This design was run with modified .lib files in place of the original ASAP7 PDK's. Gate delays, capacitances and power were changed (see the excerpt below), so these are not the results of the original ASAP7. The PDK's .lef, .gds and wire RC files are unchanged.

## src/rtl/sd_spi_link_phy_pkg.sv

```systemverilog
// Shared constants for the SPI-mode SD front end: command indices, R1 bits,
// OCR, card states, response sizing and the CRC7 step function.
package sd_spi_pkg;

    localparam logic [5:0] CMD_GO_IDLE_STATE    = 6'd0;
    localparam logic [5:0] CMD_SEND_IF_COND     = 6'd8;
    localparam logic [5:0] CMD_SEND_STATUS      = 6'd13;
    localparam logic [5:0] ACMD_SD_SEND_OP_COND = 6'd41;
    localparam logic [5:0] CMD_APP_CMD          = 6'd55;
    localparam logic [5:0] CMD_READ_OCR         = 6'd58;

    localparam int unsigned R1_IDLE_BIT    = 0;
    localparam int unsigned R1_ILLEGAL_BIT = 2;
    localparam int unsigned R1_CRC_BIT     = 3;
    localparam logic [7:0]  R1_IDLE        = 8'h01 << R1_IDLE_BIT;
    localparam logic [7:0]  R1_ILLEGAL     = 8'h01 << R1_ILLEGAL_BIT;
    localparam logic [7:0]  R1_CRC_ERR     = 8'h01 << R1_CRC_BIT;

    localparam logic [31:0] OCR_VALUE = 32'hC0FF_8000;

    localparam logic [3:0] CARD_IDLE  = 4'd0;
    localparam logic [3:0] CARD_READY = 4'd1;
    localparam logic [3:0] CARD_TRAN  = 4'd4;

    localparam int unsigned RESP_W = 136;
    // One Ncr byte of 1s always precedes the response in the shifter.
    localparam int unsigned TX_W   = RESP_W + 8;

    localparam logic [6:0] CRC7_POLY = 7'h09;

    function automatic logic [6:0] crc7_next(input logic [6:0] crc, input logic din);
        logic fb;
        fb = din ^ crc[6];
        return {crc[5:0], 1'b0} ^ (fb ? CRC7_POLY : 7'h00);
    endfunction

endpackage

```

## src/rtl/sd_spi_link_phy_if.sv

```systemverilog
// Card-pin bundle for SPI mode: host drives SCLK/CS/MOSI, card drives MISO.
interface sd_spi_link_phy_if;
    logic sd_clk;
    logic sd_cs_n;
    logic sd_mosi;
    logic sd_miso;
    logic sd_miso_oe;

    modport master (output sd_clk, output sd_cs_n, output sd_mosi,
                    input  sd_miso, input sd_miso_oe);
    modport slave  (input  sd_clk, input sd_cs_n, input sd_mosi,
                    output sd_miso, output sd_miso_oe);
endinterface

```

## src/rtl/sd_spi_link_phy_crc7.sv

```systemverilog
// Serial CRC7 (x^7 + x^3 + 1) over received command bits, MSB first.
module sd_crc7
    import sd_spi_pkg::*;
(
    input  logic       sys_clk,
    input  logic       sys_rst,
    input  logic       clr,
    input  logic       en,
    input  logic       din,
    output logic [6:0] crc
);

    logic [6:0] crc_r;

    // CRC register: clear has priority over a shift.
    always_ff @(posedge sys_clk) begin
        if (sys_rst) begin
            crc_r <= 7'h00;
        end else if (clr) begin
            crc_r <= 7'h00;
        end else if (en) begin
            crc_r <= crc7_next(crc_r, din);
        end else begin
            crc_r <= crc_r;
        end
    end

    assign crc = crc_r;

endmodule

```

## src/rtl/sd_spi_link_phy.sv

```systemverilog
// SPI-mode SD card front end: samples MOSI frames, decodes the init/status
// command set and shifts R1/R2/R3/R7 responses out on MISO.
module sd_spi_link_phy
    import sd_spi_pkg::*;
(
    input  logic              sys_clk,
    input  logic              sys_rst,
    sd_spi_link_phy_if.slave  pins,
    output logic              spi_mode,
    output logic [3:0]        card_state,
    output logic              cmd_valid,
    output logic [5:0]        cmd_last,
    output logic              err_cmd_crc,
    output logic              err_unhandled_cmd
);

    localparam logic [0:0] RX_HUNT    = 1'b0;
    localparam logic [0:0] RX_COLLECT = 1'b1;

    logic [2:0]        sclk_sync_r;
    logic [1:0]        cs_sync_r;
    logic [1:0]        mosi_sync_r;
    logic              sclk_rise_s, sclk_fall_s, cs_low_s, mosi_bit_s;
    logic              rx_en_s, start_s, frame_done_s, crc_clr_s, crc_en_s;
    logic [0:0]        rx_state_r;
    logic [46:0]       rx_shift_r;
    logic [5:0]        rx_cnt_r;
    logic [6:0]        crc_s;
    logic              frame_rdy_r, crc_ok_r;
    logic [5:0]        idx_r;
    logic [11:0]       arg_lo_r;
    logic              spi_mode_r, cmd_valid_r, app_armed_r, err_crc_r, err_unh_r;
    logic [3:0]        card_state_r;
    logic [5:0]        cmd_last_r;
    logic [1:0]        acmd_cnt_r;
    logic [7:0]        r1_base_s, resp_bits_s;
    logic [RESP_W-1:0] resp_s;
    logic [3:0]        nxt_state_s;
    logic [1:0]        nxt_acmd_s;
    logic              nxt_app_s, set_spi_s, set_crc_err_s, set_unh_s;
    logic              tx_busy_r, miso_r, oe_r;
    logic [TX_W-1:0]   tx_shift_r;
    logic [7:0]        tx_cnt_r;

    // Two-flop synchronisers; the third SCLK stage feeds edge detection.
    always_ff @(posedge sys_clk) begin
        if (sys_rst) begin
            sclk_sync_r <= 3'b000;
            cs_sync_r   <= 2'b11;
            mosi_sync_r <= 2'b11;
        end else begin
            sclk_sync_r <= {sclk_sync_r[1:0], pins.sd_clk};
            cs_sync_r   <= {cs_sync_r[0], pins.sd_cs_n};
            mosi_sync_r <= {mosi_sync_r[0], pins.sd_mosi};
        end
    end

    // Receiver strobes; the receiver is deaf while a response is shifting.
    always_comb begin
        sclk_rise_s  = sclk_sync_r[1] & ~sclk_sync_r[2];
        sclk_fall_s  = ~sclk_sync_r[1] & sclk_sync_r[2];
        cs_low_s     = ~cs_sync_r[1];
        mosi_bit_s   = mosi_sync_r[1];
        rx_en_s      = sclk_rise_s & cs_low_s & ~tx_busy_r;
        start_s      = (rx_state_r == RX_HUNT) & ~rx_shift_r[0] & mosi_bit_s;
        frame_done_s = rx_en_s & (rx_state_r == RX_COLLECT) & (rx_cnt_r == 6'd47);
        // A run of leading zeros leaves the CRC at zero, so clearing on every
        // non-start hunt bit and shifting the start '1' seeds it correctly.
        crc_clr_s    = rx_en_s & (((rx_state_r == RX_HUNT) & ~start_s) | frame_done_s);
        crc_en_s     = rx_en_s & (((rx_state_r == RX_HUNT) & start_s) |
                                  ((rx_state_r == RX_COLLECT) & (rx_cnt_r <= 6'd39)));
    end

    // Frame collector: hunt for a 0,1 pair then take 46 more bits.
    always_ff @(posedge sys_clk) begin
        if (sys_rst) begin
            rx_state_r <= RX_HUNT;
            rx_shift_r <= {47{1'b1}};
            rx_cnt_r   <= 6'd0;
        end else if (!cs_low_s) begin
            rx_state_r <= RX_HUNT;
            rx_shift_r <= {47{1'b1}};
            rx_cnt_r   <= 6'd0;
        end else if (rx_en_s) begin
            rx_shift_r <= {rx_shift_r[45:0], mosi_bit_s};
            case (rx_state_r)
                RX_HUNT: begin
                    rx_state_r <= start_s ? RX_COLLECT : RX_HUNT;
                    rx_cnt_r   <= start_s ? 6'd2 : 6'd0;
                end
                RX_COLLECT: begin
                    rx_state_r <= (rx_cnt_r == 6'd47) ? RX_HUNT : RX_COLLECT;
                    rx_cnt_r   <= (rx_cnt_r == 6'd47) ? 6'd0 : rx_cnt_r + 6'd1;
                end
                default: begin
                    rx_state_r <= RX_HUNT;
                    rx_cnt_r   <= 6'd0;
                end
            endcase
        end else begin
            rx_state_r <= rx_state_r;
            rx_shift_r <= rx_shift_r;
            rx_cnt_r   <= rx_cnt_r;
        end
    end

    sd_crc7 u_crc7 (
        .sys_clk (sys_clk),
        .sys_rst (sys_rst),
        .clr     (crc_clr_s),
        .en      (crc_en_s),
        .din     (mosi_bit_s),
        .crc     (crc_s)
    );

    // Latch the fields of a complete frame; a frame with end bit 0 is dropped.
    always_ff @(posedge sys_clk) begin
        if (sys_rst) begin
            frame_rdy_r <= 1'b0;
            idx_r       <= 6'd0;
            arg_lo_r    <= 12'd0;
            crc_ok_r    <= 1'b0;
        end else if (frame_done_s) begin
            frame_rdy_r <= mosi_bit_s & (rx_shift_r[46:45] == 2'b01);
            idx_r       <= rx_shift_r[44:39];
            arg_lo_r    <= rx_shift_r[18:7];
            crc_ok_r    <= (crc_s == rx_shift_r[6:0]);
        end else begin
            frame_rdy_r <= 1'b0;
            idx_r       <= idx_r;
            arg_lo_r    <= arg_lo_r;
            crc_ok_r    <= crc_ok_r;
        end
    end

    // Command decode: response image (left-aligned), its length and next state.
    always_comb begin
        r1_base_s     = {7'b0000000, card_state_r == CARD_IDLE};
        resp_s        = {RESP_W{1'b0}};
        resp_bits_s   = 8'd8;
        nxt_state_s   = card_state_r;
        nxt_app_s     = 1'b0;
        nxt_acmd_s    = acmd_cnt_r;
        set_spi_s     = 1'b0;
        set_crc_err_s = 1'b0;
        set_unh_s     = 1'b0;
        if (((idx_r == CMD_GO_IDLE_STATE) || (idx_r == CMD_SEND_IF_COND)) && !crc_ok_r) begin
            resp_s[RESP_W-1 -: 8] = r1_base_s | R1_CRC_ERR;
            nxt_app_s             = app_armed_r;
            set_crc_err_s         = 1'b1;
        end else begin
            case (idx_r)
                CMD_GO_IDLE_STATE: begin
                    resp_s[RESP_W-1 -: 8] = R1_IDLE;
                    set_spi_s             = 1'b1;
                    nxt_state_s           = CARD_IDLE;
                    nxt_acmd_s            = 2'd0;
                end
                CMD_SEND_IF_COND: begin
                    resp_s[RESP_W-1 -: 40] = {r1_base_s, 8'h00, 8'h00, 4'h0, arg_lo_r};
                    resp_bits_s            = 8'd40;
                end
                CMD_APP_CMD: begin
                    resp_s[RESP_W-1 -: 8] = r1_base_s;
                    nxt_app_s             = 1'b1;
                end
                CMD_READ_OCR: begin
                    resp_s[RESP_W-1 -: 40] = {r1_base_s, OCR_VALUE};
                    resp_bits_s            = 8'd40;
                end
                CMD_SEND_STATUS: begin
                    resp_s[RESP_W-1 -: 16] = {r1_base_s, 8'h00};
                    resp_bits_s            = 8'd16;
                end
                ACMD_SD_SEND_OP_COND: begin
                    if (app_armed_r && (acmd_cnt_r == 2'd0)) begin
                        resp_s[RESP_W-1 -: 8] = R1_IDLE;
                        nxt_acmd_s            = 2'd1;
                    end else if (app_armed_r) begin
                        resp_s[RESP_W-1 -: 8] = 8'h00;
                        nxt_acmd_s            = 2'd2;
                        nxt_state_s           = CARD_TRAN;
                    end else begin
                        resp_s[RESP_W-1 -: 8] = r1_base_s | R1_ILLEGAL;
                        set_unh_s             = 1'b1;
                    end
                end
                default: begin
                    resp_s[RESP_W-1 -: 8] = r1_base_s | R1_ILLEGAL;
                    set_unh_s             = 1'b1;
                end
            endcase
        end
    end

    // Link-layer state, updated once per accepted frame.
    always_ff @(posedge sys_clk) begin
        if (sys_rst) begin
            cmd_valid_r  <= 1'b0;
            cmd_last_r   <= 6'd0;
            spi_mode_r   <= 1'b0;
            card_state_r <= CARD_IDLE;
            app_armed_r  <= 1'b0;
            acmd_cnt_r   <= 2'd0;
            err_crc_r    <= 1'b0;
            err_unh_r    <= 1'b0;
        end else if (frame_rdy_r) begin
            cmd_valid_r  <= 1'b1;
            cmd_last_r   <= idx_r;
            spi_mode_r   <= spi_mode_r | set_spi_s;
            card_state_r <= nxt_state_s;
            app_armed_r  <= nxt_app_s;
            acmd_cnt_r   <= nxt_acmd_s;
            err_crc_r    <= err_crc_r | set_crc_err_s;
            err_unh_r    <= err_unh_r | set_unh_s;
        end else begin
            cmd_valid_r  <= 1'b0;
            cmd_last_r   <= cmd_last_r;
            spi_mode_r   <= spi_mode_r;
            card_state_r <= card_state_r;
            app_armed_r  <= app_armed_r;
            acmd_cnt_r   <= acmd_cnt_r;
            err_crc_r    <= err_crc_r;
            err_unh_r    <= err_unh_r;
        end
    end

    // MISO shifter: Ncr byte then response, one bit per SCLK fall; CS high aborts.
    always_ff @(posedge sys_clk) begin
        if (sys_rst) begin
            tx_busy_r  <= 1'b0;
            tx_shift_r <= {TX_W{1'b1}};
            tx_cnt_r   <= 8'd0;
            miso_r     <= 1'b1;
            oe_r       <= 1'b0;
        end else begin
            oe_r <= cs_low_s;
            if (!cs_low_s) begin
                tx_busy_r  <= 1'b0;
                tx_shift_r <= tx_shift_r;
                tx_cnt_r   <= 8'd0;
                miso_r     <= 1'b1;
            end else if (frame_rdy_r) begin
                tx_busy_r  <= 1'b1;
                tx_shift_r <= {8'hFF, resp_s};
                tx_cnt_r   <= resp_bits_s + 8'd8;
                miso_r     <= miso_r;
            end else if (tx_busy_r && sclk_fall_s && (tx_cnt_r != 8'd0)) begin
                tx_busy_r  <= 1'b1;
                tx_shift_r <= {tx_shift_r[TX_W-2:0], 1'b1};
                tx_cnt_r   <= tx_cnt_r - 8'd1;
                miso_r     <= tx_shift_r[TX_W-1];
            end else if (tx_busy_r && sclk_fall_s) begin
                tx_busy_r  <= 1'b0;
                tx_shift_r <= tx_shift_r;
                tx_cnt_r   <= 8'd0;
                miso_r     <= 1'b1;
            end else begin
                tx_busy_r  <= tx_busy_r;
                tx_shift_r <= tx_shift_r;
                tx_cnt_r   <= tx_cnt_r;
                miso_r     <= miso_r;
            end
        end
    end

    assign pins.sd_miso      = miso_r;
    assign pins.sd_miso_oe   = oe_r;
    assign spi_mode          = spi_mode_r;
    assign card_state        = card_state_r;
    assign cmd_valid         = cmd_valid_r;
    assign cmd_last          = cmd_last_r;
    assign err_cmd_crc       = err_crc_r;
    assign err_unhandled_cmd = err_unh_r;

endmodule

```

## src/flat_wrapper.sv

```systemverilog
// flat-port wrapper written by rule: the top's interface ports become plain ports
module sd_spi_link_phy_flat import sd_spi_pkg::*;
  (sys_clk, sys_rst, spi_mode, card_state, cmd_valid, cmd_last, err_cmd_crc, err_unhandled_cmd, pins_sd_clk, pins_sd_cs_n, pins_sd_mosi, pins_sd_miso, pins_sd_miso_oe);
  sd_spi_link_phy_if pins_i ();
  input  logic sys_clk;
  input  logic sys_rst;
  output logic spi_mode;
  output logic [3:0] card_state;
  output logic cmd_valid;
  output logic [5:0] cmd_last;
  output logic err_cmd_crc;
  output logic err_unhandled_cmd;
  input wire logic [$bits(pins_i.sd_clk)-1:0] pins_sd_clk;
  input wire logic [$bits(pins_i.sd_cs_n)-1:0] pins_sd_cs_n;
  input wire logic [$bits(pins_i.sd_mosi)-1:0] pins_sd_mosi;
  output wire logic [$bits(pins_i.sd_miso)-1:0] pins_sd_miso;
  output wire logic [$bits(pins_i.sd_miso_oe)-1:0] pins_sd_miso_oe;
  assign pins_i.sd_clk = pins_sd_clk;
  assign pins_i.sd_cs_n = pins_sd_cs_n;
  assign pins_i.sd_mosi = pins_sd_mosi;
  assign pins_sd_miso = pins_i.sd_miso;
  assign pins_sd_miso_oe = pins_i.sd_miso_oe;
  sd_spi_link_phy u_core (.sys_clk(sys_clk), .sys_rst(sys_rst), .pins(pins_i), .spi_mode(spi_mode), .card_state(card_state), .cmd_valid(cmd_valid), .cmd_last(cmd_last), .err_cmd_crc(err_cmd_crc), .err_unhandled_cmd(err_unhandled_cmd));
endmodule
```

## config.mk

```make
export PLATFORM = asap7
export DESIGN_NAME = sd_spi_link_phy_flat
export DESIGN_NICKNAME = d
export VERILOG_FILES = /design/src/rtl/sd_spi_link_phy_pkg.sv /design/src/rtl/sd_spi_link_phy_if.sv /design/src/rtl/sd_spi_link_phy_crc7.sv /design/src/rtl/sd_spi_link_phy.sv /design/src/flat_wrapper.sv
export SDC_FILE = /design/constraint.sdc
export NUM_CORES = 1
export LEC_CHECK = 0
export BC_NLDM_LIB_FILES = /design/modified/asap7sc7p5t_AO_RVT_FF_nldm_211120.lib /design/modified/asap7sc7p5t_INVBUF_RVT_FF_nldm_220122.lib /design/modified/asap7sc7p5t_OA_RVT_FF_nldm_211120.lib /design/modified/asap7sc7p5t_SIMPLE_RVT_FF_nldm_211120.lib /design/modified/asap7sc7p5t_SEQ_RVT_FF_nldm_220123.lib
export BUFFER_PORTS_ARGS = -buffer_cell BUFx2_ASAP7_75t_R
export CORE_ASPECT_RATIO = 1.75
export CORE_MARGIN = 1
export CORE_UTILIZATION = 69
export CORNER = BC
export CTS_BUF_LIST = BUFx4_ASAP7_75t_R
export CTS_CLUSTER_SIZE = 30
export DETAILED_ROUTE_END_ITERATION = 10
export PLACE_DENSITY = 0.89
export SKIP_LAST_GASP = 1
export SLEW_MARGIN = 20
export SYNTH_ARGS = -nofsm -noshare
export SYNTH_HDL_FRONTEND = slang
export SYNTH_SLANG_ARGS = --single-unit
```

## constraint.sdc

```tcl
# times in ps, capacitances in fF
create_clock -name sys_clk -period 440 [get_ports sys_clk]
set_input_delay 22 -clock sys_clk [delete_from_list [all_inputs] [get_ports sys_clk]]
set_output_delay 22 -clock sys_clk [all_outputs]
set_load 0.5 [all_outputs]
```

## asap7_excerpts/config.mk

```make
# From asap7/config.mk (excerpt)
# The design's config.mk overrides what is set with ?=.
export DONT_USE_CELLS          = *x1p*_ASAP7* *xp*_ASAP7*
export DONT_USE_CELLS          += SDF* ICG*
export MIN_ROUTING_LAYER       ?= M2
export MIN_CLK_ROUTING_LAYER   ?= M4
export MAX_ROUTING_LAYER       ?= M7
```

## asap7_excerpts/tech.lef

```lef
# From asap7/lef/asap7_tech_1x_201209.lef (excerpt)
LAYER M1
  TYPE ROUTING ;
  DIRECTION VERTICAL ;
  PITCH 0.036 ;
  WIDTH 0.018 ;
END M1
LAYER M2
  TYPE ROUTING ;
  DIRECTION HORIZONTAL ;
  WIDTH 0.018 ;
  PITCH 0.045 0.036 ;
END M2
LAYER M3
  TYPE ROUTING ;
  DIRECTION VERTICAL ;
  PITCH 0.036 ;
  WIDTH 0.018 ;
END M3
LAYER M4
  TYPE ROUTING ;
  DIRECTION HORIZONTAL ;
  PITCH 0.048 ;
  WIDTH 0.024 ;
END M4
LAYER M5
  TYPE ROUTING ;
  DIRECTION VERTICAL ;
  PITCH 0.048 ;
  WIDTH 0.024 ;
END M5
LAYER M6
  TYPE ROUTING ;
  DIRECTION HORIZONTAL ;
  PITCH 0.064 ;
  WIDTH 0.032 ;
END M6
LAYER M7
  TYPE ROUTING ;
  DIRECTION VERTICAL ;
  PITCH 0.064 ;
  WIDTH 0.032 ;
  TYPE ROUTING ;
  DIRECTION VERTICAL ;
END M7
# From asap7/lef/asap7sc7p5t_28_R_1x_220121a.lef (excerpt)
SITE asap7sc7p5t
  CLASS CORE ;
  SIZE 0.054 BY 0.270 ;
END asap7sc7p5t
```

## asap7_excerpts/setRC.tcl

```tcl
# From asap7/setRC.tcl (excerpt)
# kohm/um and fF/um, for estimates until the routed wires are extracted.
set_layer_rc -layer M2 -resistance 4.62311E-02 -capacitance 1.84542E-01
set_layer_rc -layer M3 -resistance 3.63251E-02 -capacitance 1.53955E-01
set_layer_rc -layer M4 -resistance 2.03083E-02 -capacitance 1.89434E-01
set_layer_rc -layer M5 -resistance 1.93005E-02 -capacitance 1.71593E-01
set_layer_rc -layer M6 -resistance 1.18619E-02 -capacitance 1.76146E-01
set_layer_rc -layer M7 -resistance 1.25311E-02 -capacitance 1.47030E-01
set_wire_rc -signal -resistance 3.23151E-02 -capacitance 1.73323E-01
set_wire_rc -clock -resistance 5.13971E-02 -capacitance 1.44549E-01
```

## asap7_excerpts/modified/cells.lib

```liberty
/* modified .lib (not the original values) */
/* Excerpt of the modified library that the flow read. It holds, for a selection of cell families,
   the type with the most total area after synthesis (run 1). It also covers part of the worst setup
   path after layout (run 1). Delay tables are given for some arcs of that path, cut to the rows and
   columns near its slews and loads. Further tables are examples, with their first few index points
   only. All files have the units and conditions of the first. Everything else is left out. */
/* /design/modified/asap7sc7p5t_AO_RVT_FF_nldm_211120.lib (modified) */
library (asap7sc7p5t_AO_RVT_FF_nldm_211120) {
  delay_model : table_lookup;
  capacitive_load_unit (1,ff);
  leakage_power_unit : "1pW";
  time_unit : "1ps";
  voltage_unit : "1V";
  nom_voltage : 0.77;
  lu_table_template (delay_template_7x7_x1) {
    variable_1 : input_net_transition;
    variable_2 : total_output_net_capacitance;
  }
  power_lut_template (power_template_7x7_x1) {
    variable_1 : input_transition_time;
    variable_2 : total_output_net_capacitance;
  }
  cell (AO21x1_ASAP7_75t_R) {
    area : 0.08748;
    pin (Y) {
      direction : output;
      function : "(A1 * A2) + (B)";
      timing () {
        related_pin : "A2";
        timing_sense : positive_unate;
        timing_type : combinational;
        cell_rise (delay_template_7x7_x1) {
          index_1 ("5, 10");
          index_2 ("0.72, 1.44");
          values ( \
            "8.42554, 9.96941", \
            "9.36564, 10.9074" \
          );
        }
      }
    }
    pin (A1) {
      direction : input;
      capacitance : 0.632408;
    }
    pin (A2) {
      direction : input;
      capacitance : 0.646856;
    }
    pin (B) {
      direction : input;
      capacitance : 0.647152;
    }
  }
  cell (AO221x1_ASAP7_75t_R) {
    area : 0.1458;
    leakage_power () {
      value : 53.5675;
    }
    pin (Y) {
      direction : output;
      function : "(A1 * A2) + (B1 * B2) + (C)";
      internal_power () {
        related_pin : "C";
        when : "(!A1 * !A2 * !B1 * !B2)";
        rise_power (power_template_7x7_x1) {
          index_1 ("5, 10, 20");
          index_2 ("0.72, 1.44");
          values ( \
            "0.203152, 0.211289", \
            "0.197192, 0.204949", \
            "0.190986, 0.19445" \
          );
        }
      }
    }
    pin (A1) {
      direction : input;
      capacitance : 0.534886;
    }
    pin (A2) {
      direction : input;
      capacitance : 0.500016;
    }
    pin (B1) {
      direction : input;
      capacitance : 0.581844;
    }
    pin (B2) {
      direction : input;
      capacitance : 0.548338;
    }
    pin (C) {
      direction : input;
      capacitance : 0.5451;
    }
  }
}
/* /design/modified/asap7sc7p5t_INVBUF_RVT_FF_nldm_220122.lib (modified) */
library (asap7sc7p5t_INVBUF_RVT_FF_nldm_211120) {
  lu_table_template (delay_template_7x7_x1) {
    variable_1 : input_net_transition;
    variable_2 : total_output_net_capacitance;
  }
  cell (BUFx2_ASAP7_75t_R) {
    area : 0.0729;
    leakage_power () {
      value : 68.7131;
    }
    pin (Y) {
      direction : output;
      function : "A";
    }
    pin (A) {
      direction : input;
      capacitance : 0.669369;
    }
  }
  cell (BUFx3_ASAP7_75t_R) {
    area : 0.08748;
    pin (Y) {
      direction : output;
      function : "A";
      timing () {
        related_pin : "A";
        timing_sense : positive_unate;
        timing_type : combinational;
        cell_rise (delay_template_7x7_x1) {
          index_1 ("40, 80, 160");
          index_2 ("11.52, 23.04");
          values ( \
            "37.3595, 50.3665", \
            "43.492, 56.5772", \
            "51.3343, 64.3311" \
          );
        }
      }
    }
    pin (A) {
      direction : input;
      capacitance : 0.804475;
    }
  }
  cell (INVx1_ASAP7_75t_R) {
    area : 0.04374;
    leakage_power () {
      value : 26.7453;
    }
    pin (Y) {
      direction : output;
      function : "!A";
      timing () {
        related_pin : "A";
        timing_sense : negative_unate;
        timing_type : combinational;
        cell_rise (delay_template_7x7_x1) {
          index_1 ("5, 10");
          index_2 ("0.72, 1.44, 2.88");
          values ( \
            "6.48656, 8.95298, 13.7826", \
            "8.33247, 11.0532, 15.8611" \
          );
        }
      }
    }
    pin (A) {
      direction : input;
      capacitance : 0.656367;
    }
  }
}
/* /design/modified/asap7sc7p5t_OA_RVT_FF_nldm_211120.lib (modified) */
library (asap7sc7p5t_OA_RVT_FF_nldm_211120) {
  lu_table_template (delay_template_7x7_x1) {
    variable_1 : input_net_transition;
    variable_2 : total_output_net_capacitance;
  }
  cell (OA211x2_ASAP7_75t_R) {
    area : 0.11664;
    leakage_power () {
      value : 103.278;
    }
    pin (Y) {
      direction : output;
      function : "(A1 * B * C) + (A2 * B * C)";
      timing () {
        related_pin : "A1";
        timing_sense : positive_unate;
        timing_type : combinational;
        cell_rise (delay_template_7x7_x1) {
          index_1 ("5, 10");
          index_2 ("1.44, 2.88, 5.76");
          values ( \
            "12.9705, 14.9031, 18.0951", \
            "13.9217, 15.7902, 18.9975" \
          );
        }
      }
    }
    pin (A1) {
      direction : input;
      capacitance : 0.503284;
    }
    pin (A2) {
      direction : input;
      capacitance : 0.53049;
    }
    pin (B) {
      direction : input;
      capacitance : 0.406426;
    }
    pin (C) {
      direction : input;
      capacitance : 0.415953;
    }
  }
}
/* /design/modified/asap7sc7p5t_SIMPLE_RVT_FF_nldm_211120.lib (modified) */
library (asap7sc7p5t_SIMPLE_RVT_FF_nldm_250407) {
  lu_table_template (delay_template_7x7) {
    variable_1 : input_net_transition;
    variable_2 : total_output_net_capacitance;
  }
  power_lut_template (power_template_7x7) {
    variable_1 : input_transition_time;
    variable_2 : total_output_net_capacitance;
  }
  cell (AND2x2_ASAP7_75t_R) {
    area : 0.08748;
    cell_leakage_power : 99.6146;
    leakage_power () {
      value : 99.6146;
    }
    pin (Y) {
      direction : output;
      function : "(A * B)";
    }
    pin (A) {
      direction : input;
      capacitance : 0.52594;
    }
    pin (B) {
      direction : input;
      capacitance : 0.53662;
    }
  }
  cell (AND5x2_ASAP7_75t_R) {
    area : 0.2916;
    pin (Y) {
      direction : output;
      function : "(A * B * C * D * E)";
      timing () {
        related_pin : "D";
        timing_sense : positive_unate;
        timing_type : combinational;
        cell_rise (delay_template_7x7) {
          index_1 ("20, 40");
          index_2 ("5.76, 11.52, 23.04");
          values ( \
            "46.7405, 57.8108, 77.5566", \
            "49.6846, 60.8255, 80.5532" \
          );
        }
      }
    }
    pin (A) {
      direction : input;
      capacitance : 1.01057;
    }
    pin (B) {
      direction : input;
      capacitance : 0.965898;
    }
    pin (C) {
      direction : input;
      capacitance : 0.995463;
    }
    pin (D) {
      direction : input;
      capacitance : 0.964494;
    }
    pin (E) {
      direction : input;
      capacitance : 0.953594;
    }
  }
  cell (NAND2x1_ASAP7_75t_R) {
    area : 0.08748;
    cell_leakage_power : 85.4367;
    leakage_power () {
      value : 85.4367;
    }
    pin (Y) {
      direction : output;
      function : "(!A) + (!B)";
      timing () {
        related_pin : "A";
        timing_sense : negative_unate;
        timing_type : combinational;
        cell_rise (delay_template_7x7) {
          index_1 ("5, 10");
          index_2 ("0.72, 1.44");
          values ( \
            "6.9019, 8.68391", \
            "8.36064, 10.1533" \
          );
        }
      }
      internal_power () {
        related_pin : "B";
        rise_power (power_template_7x7) {
          index_1 ("5, 10, 20");
          index_2 ("0.72, 1.44");
          values ( \
            "0.409207, 0.447396", \
            "0.373221, 0.406354", \
            "0.360499, 0.38032" \
          );
        }
      }
    }
    pin (A) {
      direction : input;
      capacitance : 1.07898;
    }
    pin (B) {
      direction : input;
      capacitance : 1.08055;
    }
  }
  cell (NOR2x1_ASAP7_75t_R) {
    area : 0.08748;
    cell_leakage_power : 28.4412;
    leakage_power () {
      value : 28.4412;
    }
    pin (Y) {
      direction : output;
      function : "(!A * !B)";
      timing () {
        related_pin : "A";
        timing_sense : negative_unate;
        timing_type : combinational;
        cell_rise (delay_template_7x7) {
          index_1 ("5, 10");
          index_2 ("0.72, 1.44, 2.88");
          values ( \
            "8.71783, 11.145, 15.8923", \
            "10.2837, 12.7884, 17.5594" \
          );
        }
      }
    }
    pin (A) {
      direction : input;
      capacitance : 1.40538;
    }
    pin (B) {
      direction : input;
      capacitance : 1.42441;
    }
  }
  cell (OR3x1_ASAP7_75t_R) {
    area : 0.08748;
    cell_leakage_power : 68.4383;
    leakage_power () {
      value : 68.4383;
    }
    pin (Y) {
      direction : output;
      function : "(A) + (B) + (C)";
    }
    pin (A) {
      direction : input;
      capacitance : 0.634084;
    }
    pin (B) {
      direction : input;
      capacitance : 0.594791;
    }
    pin (C) {
      direction : input;
      capacitance : 0.62688;
    }
  }
  cell (OR3x2_ASAP7_75t_R) {
    area : 0.10206;
    pin (Y) {
      direction : output;
      function : "(A) + (B) + (C)";
      timing () {
        related_pin : "C";
        timing_sense : positive_unate;
        timing_type : combinational;
        cell_rise (delay_template_7x7) {
          index_1 ("10, 20, 40");
          index_2 ("11.52, 23.04, 46.08, 92.16");
          values ( \
            "25.3169, 39.0775, 66.4659, 121.186", \
            "27.7826, 41.5526, 68.9545, 123.68", \
            "31.2422, 45.0186, 72.4186, 127.141" \
          );
        }
      }
    }
    pin (A) {
      direction : input;
      capacitance : 0.634934;
    }
    pin (B) {
      direction : input;
      capacitance : 0.59474;
    }
    pin (C) {
      direction : input;
      capacitance : 0.624106;
    }
  }
  cell (TIELOx1_ASAP7_75t_R) {
    area : 0.04374;
    cell_leakage_power : 0.81391;
    leakage_power () {
      value : 0.81391;
    }
    pin (L) {
      direction : output;
      function : "0";
    }
  }
  cell (XOR2x2_ASAP7_75t_R) {
    area : 0.16038;
    cell_leakage_power : 135.639;
    leakage_power () {
      value : 135.639;
    }
    pin (Y) {
      direction : output;
      function : "(A * !B) + (!A * B)";
      timing () {
        related_pin : "A";
        timing_sense : non_unate;
        timing_type : combinational;
        cell_rise (delay_template_7x7) {
          index_1 ("5, 10");
          index_2 ("1.44, 2.88, 5.76");
          values ( \
            "23.9403, 26.6197, 31.1807", \
            "25.461, 28.1447, 32.7048" \
          );
        }
      }
    }
    pin (A) {
      direction : input;
      capacitance : 0.936076;
    }
    pin (B) {
      direction : input;
      capacitance : 1.01684;
    }
  }
}
/* /design/modified/asap7sc7p5t_SEQ_RVT_FF_nldm_220123.lib (modified) */
library (asap7sc7p5t_SEQ_RVT_FF_nldm_220123) {
  lu_table_template (delay_template_7x7) {
    variable_1 : input_net_transition;
    variable_2 : total_output_net_capacitance;
  }
  power_lut_template (passive_power_template_7x1) {
    variable_1 : input_transition_time;
  }
  cell (DFFHQNx1_ASAP7_75t_R) {
    area : 0.2916;
    leakage_power () {
      value : 99.4607;
    }
    pin (QN) {
      direction : output;
      function : "IQN";
      timing () {
        related_pin : "CLK";
        timing_sense : non_unate;
        timing_type : rising_edge;
        cell_rise (delay_template_7x7) {
          index_1 ("10, 20, 40");
          index_2 ("1.44, 2.88, 5.76");
          values ( \
            "40.1641, 45.8351, 55.3377", \
            "42.874, 48.5375, 58.0204", \
            "46.7344, 52.3959, 61.8776" \
          );
        }
      }
    }
    pin (CLK) {
      direction : input;
      capacitance : 0.720374;
      internal_power () {
        when : "(!D * !QN)";
        fall_power (passive_power_template_7x1) {
          index_1 ("5, 10, 20");
          values ( \
            "0.795632, 0.78921, 0.783494" \
          );
        }
      }
    }
    pin (D) {
      direction : input;
      capacitance : 0.857463;
    }
    ff (IQN,IQNN) {
      clocked_on : "CLK";
      next_state : "!D";
    }
  }
}
```

The following results are with the modified .lib, not the original.
== Use of the excerpt's cells after synthesis (run 1) ==
Cells by type
  DFFHQNx1: count 257, area 74.941 um2
  AO221x1: count 114, area 16.621 um2
  NAND2x1: count 158, area 13.822 um2
  INVx1: count 169, area 7.392 um2
  AO21x1: count 72, area 6.299 um2
  BUFx2: count 72, area 5.249 um2
  OA211x2: count 31, area 3.616 um2
  AND2x2: count 31, area 2.712 um2
  OR3x1: count 21, area 1.837 um2
  NOR2x1: count 18, area 1.575 um2
  XOR2x2: count 7, area 1.123 um2
  BUFx3: count 10, area 0.875 um2
  AND5x2: count 1, area 0.292 um2
  OR3x2: count 2, area 0.204 um2
  TIELOx1: count 1, area 0.044 um2
  types not in the excerpt (20): count 130, area 16.723 um2
  total: count 1094, area 153.323 um2

== Slew, load and delay along the final worst setup path (run 1) ==
Loads are pin plus wire capacitance. Wire resistance can move a delay away from a plain table lookup.
Start of the path
  path type: register to register
  launch clock arrival: 94.6 ps
Arc by arc
  DFFHQNx1: pins CLK to QN, edge in and out rise to rise, wire delay to the input 0.0 ps, input slew 20.6 ps, output load 4.39 fF, cell delay 53.5 ps, output arrival 148.1 ps
  AND5x2: pins D to Y, edge in and out rise to rise, wire delay to the input 0.2 ps, input slew 36.9 ps, output load 6.08 fF, cell delay 49.6 ps, output arrival 197.9 ps
  AND4x2: pins D to Y, edge in and out rise to rise, wire delay to the input 0.6 ps, input slew 32.5 ps, output load 2.49 fF, cell delay 38.2 ps, output arrival 236.7 ps
  OR3x2: pins C to Y, edge in and out rise to rise, wire delay to the input 0.1 ps, input slew 20.0 ps, output load 33.46 fF, cell delay 46.3 ps, output arrival 283.1 ps
  BUFx3: pins A to Y, edge in and out rise to rise, wire delay to the input 15.7 ps, input slew 111.3 ps, output load 22.10 fF, cell delay 57.2 ps, output arrival 356.1 ps
  OR3x1: pins A to Y, edge in and out rise to rise, wire delay to the input 3.5 ps, input slew 65.5 ps, output load 0.78 fF, cell delay 15.9 ps, output arrival 375.4 ps
  AO21x1: pins A2 to Y, edge in and out rise to rise, wire delay to the input 0.1 ps, input slew 7.7 ps, output load 0.93 fF, cell delay 9.4 ps, output arrival 384.9 ps
At the end point
  data arrival time: 384.9 ps
  data required time: 523.3 ps
  slack: 138.4 ps

The following results are with the modified .lib, not the original.
==> results of run 1 <==
-- final cells by class --
class	count	area, um2	share of cell area (%)
Sequential cell	257	74.9	46.6
Multi-Input combinational cell	578	63.9	39.7
Inverter	169	7.41	4.60
Clock buffer	61	6.23	3.87
Tap cell	144	4.20	2.61
Timing Repair Buffer	45	3.63	2.26
Clock inverter	7	0.437	0.272
Tie cell	3	0.131	0.0816
-- flip-flops by register name, indices dropped and copies added (netlist names), 2 cells and up --
signal / count
u_core.tx_cnt_r: 8
u_core.rx_cnt_r: 6
u_core.u_crc7.crc: 7
u_core.sclk_sync_r: 3
u_core.mosi_sync_r: 2
u_core.rx_shift_r: 47
u_core.cs_sync_r: 2
u_core.tx_shift_r: 144
u_core.arg_lo_r: 12
u_core.acmd_cnt_r: 2
u_core.idx_r: 6
u_core.cmd_last: 6
-- synthesized netlist by cell type (12+ instances only) --
library cell,instances,share of area (%)
AO221x1,114,11
OR3x1,21,1.2
BUFx2,72,3.4
NOR2x1,18,1.0
AO21x1,72,4.1
OAI21x1,15,1.1
AND2x2,31,1.8
AOI21x1,14,1.1
DFFHQNx1,257,49
OA21x2,12,0.80
INVx1,169,4.8
NAND2x1,158,9.0
OA211x2,31,2.4
-- how the worst max path moves through the flow --
stage                             start                     end  cells past startpoint
finish               u_core.tx_cnt_r[3]  u_core.tx_shift_r[117]                      6
CTS                 u_core.cs_sync_r[1]      u_core.rx_cnt_r[2]                      6
detailed placement   u_core.tx_cnt_r[3]  u_core.tx_shift_r[117]                      6
floorplan            u_core.tx_cnt_r[3]   u_core.tx_shift_r[76]                      7
global route         u_core.tx_cnt_r[3]  u_core.tx_shift_r[115]                      6
global placement     u_core.tx_cnt_r[3]  u_core.tx_shift_r[116]                      6
-- cells by family (layout without fill, tap and decap cells) --
kind of cell	after synthesis	count (layout)	share of synthesized area, %
and+or+nand+nor	277	277	16.5
DFF	257	257	48.9
AOI/OAI and AO/OA	290	290	23.9
buffers and inverters	258	282	9.46
xor gates and xnor gates	11	11	1.15
other	1	3	0.0285
-- per-stage QoR --
stage / cell area [um2] / total power, uW
2_1_floorplan: 153 / 1010
3_3_place_gp: 153 / 1010
3_5_place_dp: 153 / 1010
4_1_cts: 161 / 1810
5_1_grt: 161 / 1840
6_report: 161 / 1810
-- metal layers --
metal | vias up | share of wire [%] | global-route usage [%]
M1 | 3743 | - | -
M2 | 4932 | 37 | 20.0
M3 | 370 | 54 | 20.0
M4 | 70 | 6.1 | 1.85
M5 | 0 | 2.9 | 2.65
M6 | 0 | 0 | 0
M7 | - | 0 | 0
-- worst max-delay path: cells and delay by family, from the launching register on --
kind / cells / cell delay, ps
AND/OR/NAND/NOR: 4 / 150
buffers and inverters: 1 / 57
flip-flops: 1 / 53
AO/OA/AOI/OAI: 1 / 9
-- where the power goes --
part           internal, uW  total (uW)  switching [uW]
sequential              951         953            1.33
combinational          7.50        24.1            16.5
clock                   448         830             382
total                  1410        1810             400
-- what timing repair did --
| item | 4_1_cts | 5_1_grt |
|---|---|---|
| setup endpoints to repair | 0 | 0 |
| hold endpoints to repair | 40 | 4 |
| hold buffers | 16 | 1 |
==> impl_metrics.ini, run 1 <==
[power_and_ir_drop]
power_density_nw_per_um2 = 11200
ir_worst_vdd_v = 0.00629
p_leak_uw = 0.0759

[sta]
fin_tns_setup_ps = 0
fmax_mhz = 3320
worstMarginPinSlew_ps = 244
holdWs_ps = 5.45
skew_ps = 7.98
slew_viol_final = 0
fin_ws_ps = 138
rsz0062_at_grt = no
setup_violations = 0
post-route-period-util_pct = 68.5
slew_headroom_pct = 23.6
fin_crit_ps = 302
hold_viol = 0

[synthesis]
synth-main-ff-cell = DFFHQNx1
synthArstFlopShare_pct = 0
ys_warn_count = 1
synthCells = 1094
syn_avg_cell_area_um2 = 0.140
ys_ff_latch = 257
syn-cell-area_um2 = 153
ys_types = 35
seq_area_frac_synth_pct = 48.9

[worst_setup_path]
crit_fanout = 46
slowest_delay_ps = 57
crit_chain = AND5x2, AND4x2, OR3x2, BUFx3, OR3x1, AO21x1
crit_type = flip-flop to flip-flop
cp_data_required_time_ps = 523
r2r_slack_ps = 138
worst-r2r-cell-count = 6
critPathArrivalTime_ps = 385
cp_slowest_cell = BUFx3
reg2reg_from = u_core.tx_cnt_r[3]
r2r-end = u_core.tx_shift_r[117]
cp-start-kind = flip-flop
endpoint_kind = flip-flop

[final_layout]
final_cell_mix = DFFHQNx1 (257), INVx1 (168), NAND2x1 (158)
layout_commonest_cell = DFFHQNx1
drive_gt1_share_pct = 20.4
stdcell_count = 1264
area_delta_synth_final_pct = 4.91
antennaDiodeCount = 0
fin_util_pct = 73.7
fill_cells = 983
fin_nets = 1102

[grt]
grt_pass1_wl_um = 3730
grt_max_degree = 135
overflow = 0
grt_pass1_vias = 8613
gr-usage-all-layers_pct = 9.18

[route]
route.detailed.wl_per_inst_um = 1.75
post_drt_via_cell_ratio = 7.21
drc = 0
wl_m3_um = 1200
drt_wl_total_um = 2210
ant_nets = 0
drt_iter0_markers = 356
m2_length_um = 808
dr.pass1.iters = 5
wl_m4_um = 135
vias = 9115

[placement]
dp_cells = 1179
dpl.hpwl_um = 1370
place.gp.congestion = 0.536
place_ws_ps = 147
numPortBuffers = 17

[clock_tree]
htree_levels = 2
clock_sinks = 257
clockBufferDepth = 3
cts_made_buffers = 43
clk_latency_ps = 95
cts_root_buf = BUFx4
cts_tree = done
clkSlewWorstSetupHoldPaths_ps = 21
postCtsResizedCells = 0
cts_setup_buffers = 0

[job]
maxCapViolCount = 0

[floorplan]
die_height_um = 21.7
dieArea_um2 = 288
die_w_um = 13.3
core_area_um2 = 218
io_pins = 21
initial_core_util_pct = 70.2
placementRows = 72

[min_path]
min_to = u_core.cs_sync_r[0]
holdCritStartpoint = pins_sd_cs_n
hp-class = primary input to flip-flop
hold_depth = 6

[status]
status = finished clean
Power figures use the tool's default switching activity.
==> inputs of run 2 (changes only) <==
Settings changed: ABC_AREA from default to 1, CORE_UTILIZATION 69 to 58, PLACE_DENSITY 0.89 to 0.8.
Clock period 440 ps to 265 ps, I/O delays scaled along.
The following results are with the modified .lib, not the original.
==> run 2 against run 1 <==
Non-clock buffer count is 22 higher; flip-flop and latch count unchanged; area after synthesis rose by 22%; clock skew is 0.80 ps lower; routed wire length rose by 18%; total power grew 73%; hold slack improved by 5.1 ps; setup slack got worse by 120 ps; synthesized cell count up 46%.
==> impl_metrics.ini, run 2 <==
[synthesis]
yosys.area_share.xor_xnor_pct = 1.20
synth_comb_area_leader = compound AO/OA/AOI/OAI gates
synth_top_area_share_pct = 40.1
synthCells = 1592
ys_warn_count = 1
ys_ff_latch = 257
syn_avg_cell_area_um2 = 0.117
yosys.area_share.simple_pct = 21.1
synth.area.top_cells = DFFHQNx1 (40%), NAND2x1 (18%), AOI21x1 (11%), INVx1 (8.5%), AO21x1 (5.5%)
seq_area_frac_synth_pct = 40.1
synth-compound-area-share_pct = 24.2
synth.most_common_cell = NAND2x1
synth-main-ff-cell = DFFHQNx1
synthArstFlopShare_pct = 0
synth-adder-area-share_pct = 0
yosysTopAreaCell = DFFHQNx1
synth.top_cells.by_count = NAND2x1 (377), INVx1 (362), DFFHQNx1 (257), AOI21x1 (171), AO21x1 (117)
ys_types = 33
syn-cell-area_um2 = 187

[clock_tree]
cts_root_buf = BUFx4
clkSlewWorstSetupHoldPaths_ps = 20
clockBufferDepth = 3
cts_hold_buf = 20
postCtsResizedCells = 0
clock_sinks = 257
cts_tree = done
htree_levels = 2
cts_setup_buffers = 0
cts_made_buffers = 45
clk_latency_ps = 96

[route]
route.detailed.wl_per_inst_um = 1.44
drt_wl_total_um = 2610
drt_iter0_markers = 290
ant_nets = 0
m2_length_um = 967
post_drt_via_cell_ratio = 6.22
vias = 11200
wl_m3_um = 1420
dr.pass1.iters = 4
drc = 0
wl_m4_um = 127
highest_layer = M5

[grt]
grt_pass1_vias = 11100
grt_max_degree = 64
overflow = 0
gr-usage-all-layers_pct = 8.15
grt_pass1_wl_um = 4600

[min_path]
hold_depth = 7
hp-class = primary input to flip-flop
holdCritStartpoint = pins_sd_mosi

[final_layout]
layout_commonest_cell = NAND2x1
fin_util_pct = 61.9
area_delta_synth_final_pct = 5.01
final_cell_mix = NAND2x1 (377), INVx1 (368), DFFHQNx1 (256)
largest_register_ffs = 144
stdcell_count = 1808
fin_nets = 1613
fill_cells = 1760
antennaDiodeCount = 0
reg_top3 = u_core.tx_shift_r: 144 flops, u_core.rx_shift_r: 47 flops, u_core.arg_lo_r: 12 flops
drive_gt1_share_pct = 14.3
largest_register = u_core.tx_shift_r

[worst_setup_path]
slowest_delay_ps = 52
endpoint_kind = flip-flop
crit_buf_inv = 5
cp-start-kind = flip-flop
critPathArrivalTime_ps = 336
cp_data_required_time_ps = 353
worst-r2r-cell-count = 12
reg2reg_from = u_core.idx_r[3]
path_delay_family = buffers and inverters
worst-path-stages = 12
crit_type = flip-flop to flip-flop
crit_top_cell = INVx1
crit_chain = INVx1, NAND2x1, INVx1, NAND2x1, NOR2x1, INVx1, OAI21x1, NAND2x1, INVx1, AO21x1, AOI21x1, BUFx2
crit_fanout = 4
cp-startpoint = u_core.idx_r[3]
cp_slowest_cell = DFFHQNx1

[status]
status = finished clean

[power_and_ir_drop]
p_int_uw = 2420
power_density_nw_per_um2 = 15900
combPwrFrac_pct = 3.6
switching_share_pct = 22.6
p_switching_uw = 706
clockPowerShare_pct = 45.7
p_seq_share_pct = 50.7
ir_worst_vdd_v = 0.00446
p_leak_uw = 0.0993
finalPower_uw = 3120

[sta]
fin_crit_ps = 248
post-route-period-util_pct = 93.5
fin_tns_setup_ps = 0
hold_viol = 0
rsz0062_at_grt = no
fmax_mhz = 4040
slew_headroom_pct = 43.1
holdWs_ps = 10.5
setup_violations = 0
slew_viol_final = 0
worstMarginPinSlew_ps = 182
skew_ps = 7.19

[placement]
place.gp.congestion = 0.534
numPortBuffers = 17
dpl.hpwl_um = 1680
dp_cells = 1715

[floorplan]
die_height_um = 25.8
die_w_um = 15.6
initial_core_util_pct = 59.0
io_pins = 21
placementRows = 87
core_area_um2 = 317
dieArea_um2 = 401

[job]
maxCapViolCount = 0
run 2: cell count changes after synthesis, sizes merged, moves of 11 or more:
cell / change
OAI21: +40
NAND2: +220
OA21: +20
OR3: -17
AOI21: +157
OA221: -11
AO32: -11
INV: +198
AO21: +45
AO221: -114
BUF: +11
AND2: -28
run 2: path summary, 6_finish.rpt:
path                                               to  slack (ps)
worst max-delay path             u_core.card_state[2]          17
worst min-delay path            u_core.mosi_sync_r[0]          11
worst max register to register   u_core.card_state[2]          17
worst min register to register    u_core.cs_sync_r[1]          31
run 2: logic make-up after synthesis:
logic type | Yosys count
compound gates | 415
xor+xnor | 14
buf+inv | 467
flops | 257
other cells | 1
simple gates | 438
run 2: power by group through the flow:
| stage | Clock [uW] | Sequential, uW | Combinational, uW |
|---|---|---|---|
| floorplan | 0 | 1650 | 91.4 |
| global placement | 0 | 1650 | 101 |
| detailed placement | 0 | 1650 | 102 |
| CTS | 1440 | 1580 | 110 |
| global route | 1490 | 1580 | 117 |
| finish | 1430 | 1580 | 113 |
run 2: worst reg2reg max path, stage delays in order, from the launching register on:
cell	delay, ps
DFFHQNx1	52
INVx1	24
NAND2x1	18
INVx1	17
NAND2x1	12
NOR2x1	25
INVx1	22
OAI21x1	8
NAND2x1	9
INVx1	15
AO21x1	14
AOI21x1	6
BUFx2	19
run 2: final cells by class:
type	instances	area (um2)	area share, %
timing repair buffer	67	6.21	3.16
clock inverter	9	0.481	0.245
inverter	367	16.1	8.21
multi-input combinational	867	86.9	44.2
tie	3	0.131	0.0668
sequential	257	75.0	38.2
tap	174	5.07	2.58
clock buffer	64	6.53	3.33
run 2: metrics by stage:
step / instance area, um2 / setup WS [ps]
floorplan: 187 / 51.6
global placement: 188 / 31.5
detailed placement: 188 / 29.4
CTS: 196 / 19.7
global route: 196 / 6.45
finish: 196 / 17.2
run 2: per-layer routing:
layer	up-vias	track usage [%]
M3	278	18.5
M5	0	2.39
M1	4865	-
M6	0	0
M7	-	0
M2	6024	16.7
M4	79	1.66
==> inputs of run 3 (changes only) <==
--- a/config.mk
+++ b/config.mk
@@ -12,8 +12,6 @@
 export CORE_MARGIN = 1
-export CORE_UTILIZATION = 58
+export CORE_UTILIZATION = 57
 export CORNER = BC
-export CTS_BUF_LIST = BUFx4_ASAP7_75t_R
-export CTS_CLUSTER_SIZE = 30
 export DETAILED_ROUTE_END_ITERATION = 10
-export PLACE_DENSITY = 0.8
+export PLACE_DENSITY = 0.78
 export SKIP_LAST_GASP = 1
==> constraint.sdc (replaced) <==
# times in ps, capacitances in fF
create_clock -name sys_clk -period 265 [get_ports sys_clk]
set_input_delay 26.5 -clock sys_clk [delete_from_list [all_inputs] [get_ports sys_clk]]
set_output_delay 26.5 -clock sys_clk [all_outputs]
set_load 0.5 [all_outputs]
The following results are with the modified .lib, not the original.
==> run 3 against run 2 <==
Flip-flop and latch count unchanged; global-route usage about the same; sequential power about the same; hold slack got worse by 0.85 ps; critical endpoint is now u_core.tx_shift_r[19]; critical path depth shrank 5; largest cell class unchanged; critical path type unchanged; design area decreased by 0.30%; count of clock-buffer cells in the layout fell by 45; combinational power fell by 6%; die area is 1.6% higher; setup slack worse by 0.12 ps.
==> impl_metrics.ini, run 3 (same netlist as run 2, synthesis figures left out) <==
[route]
post_drt_via_cell_ratio = 6.32
wl_m3_um = 1500
ant_nets = 0
drc = 0
drt_wl_total_um = 2670
m2_length_um = 999
dr.pass1.iters = 4
wl_m4_um = 114
vias = 11100
route.detailed.wl_per_inst_um = 1.52
drt_iter0_markers = 290

[sta]
setup_violations = 0
fmax_mhz = 4030
post-route-period-util_pct = 93.5
skew_ps = 9.27
worstMarginPinSlew_ps = 153
slew_headroom_pct = 52.2
fin_tns_setup_ps = 0
slew_viol_final = 0
rsz0062_at_grt = no
hold_viol = 0
fin_crit_ps = 248

[worst_setup_path]
cp_data_required_time_ps = 338
critPathArrivalTime_ps = 321
crit_type = flip-flop to flip-flop
cp-startpoint = u_core.tx_cnt_r[0]
cp-start-kind = flip-flop
endpoint_kind = flip-flop
reg2reg_from = u_core.tx_cnt_r[0]
crit_fanout = 41

[power_and_ir_drop]
p_switching_uw = 740
p_int_uw = 2410
finalPower_uw = 3150
switching_share_pct = 23.5
ir_worst_vdd_v = 0.00688
p_seq_share_pct = 50.2
power_density_nw_per_um2 = 16100
clockPowerShare_pct = 46.4
p_leak_uw = 0.100
combPwrFrac_pct = 3.4

[final_layout]
largest_register_ffs = 144
area_delta_synth_final_pct = 4.69
fin_nets = 1579
multi_input_area_um2 = 86.9
regArea_um2 = 75.0
layout_commonest_cell = NAND2x1
reg_top3 = u_core.tx_shift_r: 144 flops, u_core.rx_shift_r: 47 flops, u_core.arg_lo_r: 12 flops
fill_cells = 1741
largest_register = u_core.tx_shift_r
antennaDiodeCount = 0
final_cell_mix = NAND2x1 (377), INVx1 (361), DFFHQNx1 (256)
drive_gt1_share_pct = 11.9

[grt]
overflow = 0
grt_pass1_wl_um = 4630
grt_max_degree = 60
gr-usage-all-layers_pct = 8.13
grt_pass1_vias = 10900

[floorplan]
initial_core_util_pct = 57.6
die_w_um = 15.7
die_height_um = 26.0
dieArea_um2 = 407
io_pins = 21
placementRows = 88
core_area_um2 = 325

[min_path]
holdCritStartpoint = sys_rst
hp-class = primary input to flip-flop

[job]
maxCapViolCount = 0

[clock_tree]
cts_made_buffers = 14
cts_root_buf = BUFx8
clk_latency_ps = 88
clockBufferDepth = 3
cts_tree = done
clkSlewWorstSetupHoldPaths_ps = 24
htree_levels = 1
clock_sinks = 257

[placement]
place.gp.congestion = 0.558
dpl.hpwl_um = 1730
numPortBuffers = 17

[status]
status = finished clean
## run 3: cell count changes in the layout (fill, tap and decap cells not counted), sizes merged
cell	change
BUF	-48
INV	-6
CKINVDC	+2
## run 3: cell type report
| type | instances | area share (%) |
|---|---|---|
| clock buffer | 19 | 2.69 |
| clock inverter | 5 | 0.558 |
| inverter | 367 | 8.24 |
| multi-input combinational | 867 | 44.4 |
| sequential | 257 | 38.3 |
| tap | 176 | 2.62 |
| tie | 3 | 0.0670 |
| timing repair buffer | 64 | 3.16 |
## run 3: metal layers
| metal | share of wire, % | vias to the layer above | track usage [%] |
|---|---|---|---|
| M4 | 4.3 | 42 | 1.04 |
| M6 | 0 | 0 | 0 |
| M3 | 56 | 234 | 19.2 |
| M7 | 0 | - | 0 |
| M5 | 1.8 | 0 | 1.54 |
| M2 | 37 | 6047 | 17.0 |
| M1 | - | 4779 | - |
## run 3: path summary, 6_finish.rpt
check	slack (ps)	cells after the start	to
min reg2reg	29	1	u_core.cs_sync_r[1]
max	17	7	u_core.tx_shift_r[19]
max reg2reg	17	7	u_core.tx_shift_r[19]
min	10	5	u_core.app_armed_r
## run 3: what timing repair did
| action | 4_1_cts | 5_1_grt |
|---|---|---|
| hold buffers | 15 | 0 |
| setup buffers | 0 | 0 |
| resized for setup | 0 | 0 |
| endpoints found under the hold margin | 47 | 0 |
## run 3: power by group through the flow
stage,registers (uW),clock network (uW),logic [uW]
finish,1580,1460,106
CTS,1580,1470,105
global placement,1650,0,98.7
global route,1580,1510,110
floorplan,1650,0,91.4
detailed placement,1650,0,99.2
## run 3: worst max-delay path, stage by stage, from the launching register on
cell      delay (ps)
DFFHQNx1          58
NAND3x1           16
OR4x1             33
OA31x2            15
OAI21x1           20
BUFx6f            42
NAND2x1           12
NAND2x1           12
## run 3: metrics by stage
stage	hold slack (ps)	util, %	worst slack, ps	instances	instance area, um2
floorplan	29.0	-	51.6	1594	187
global placement	31.4	58.0	28.2	1719	188
detailed placement	31.6	58.0	27.8	1719	188
CTS	6.21	60.3	25.7	1758	196
global route	9.49	60.3	13.6	1758	196
finish	9.65	60.3	17.1	1758	196
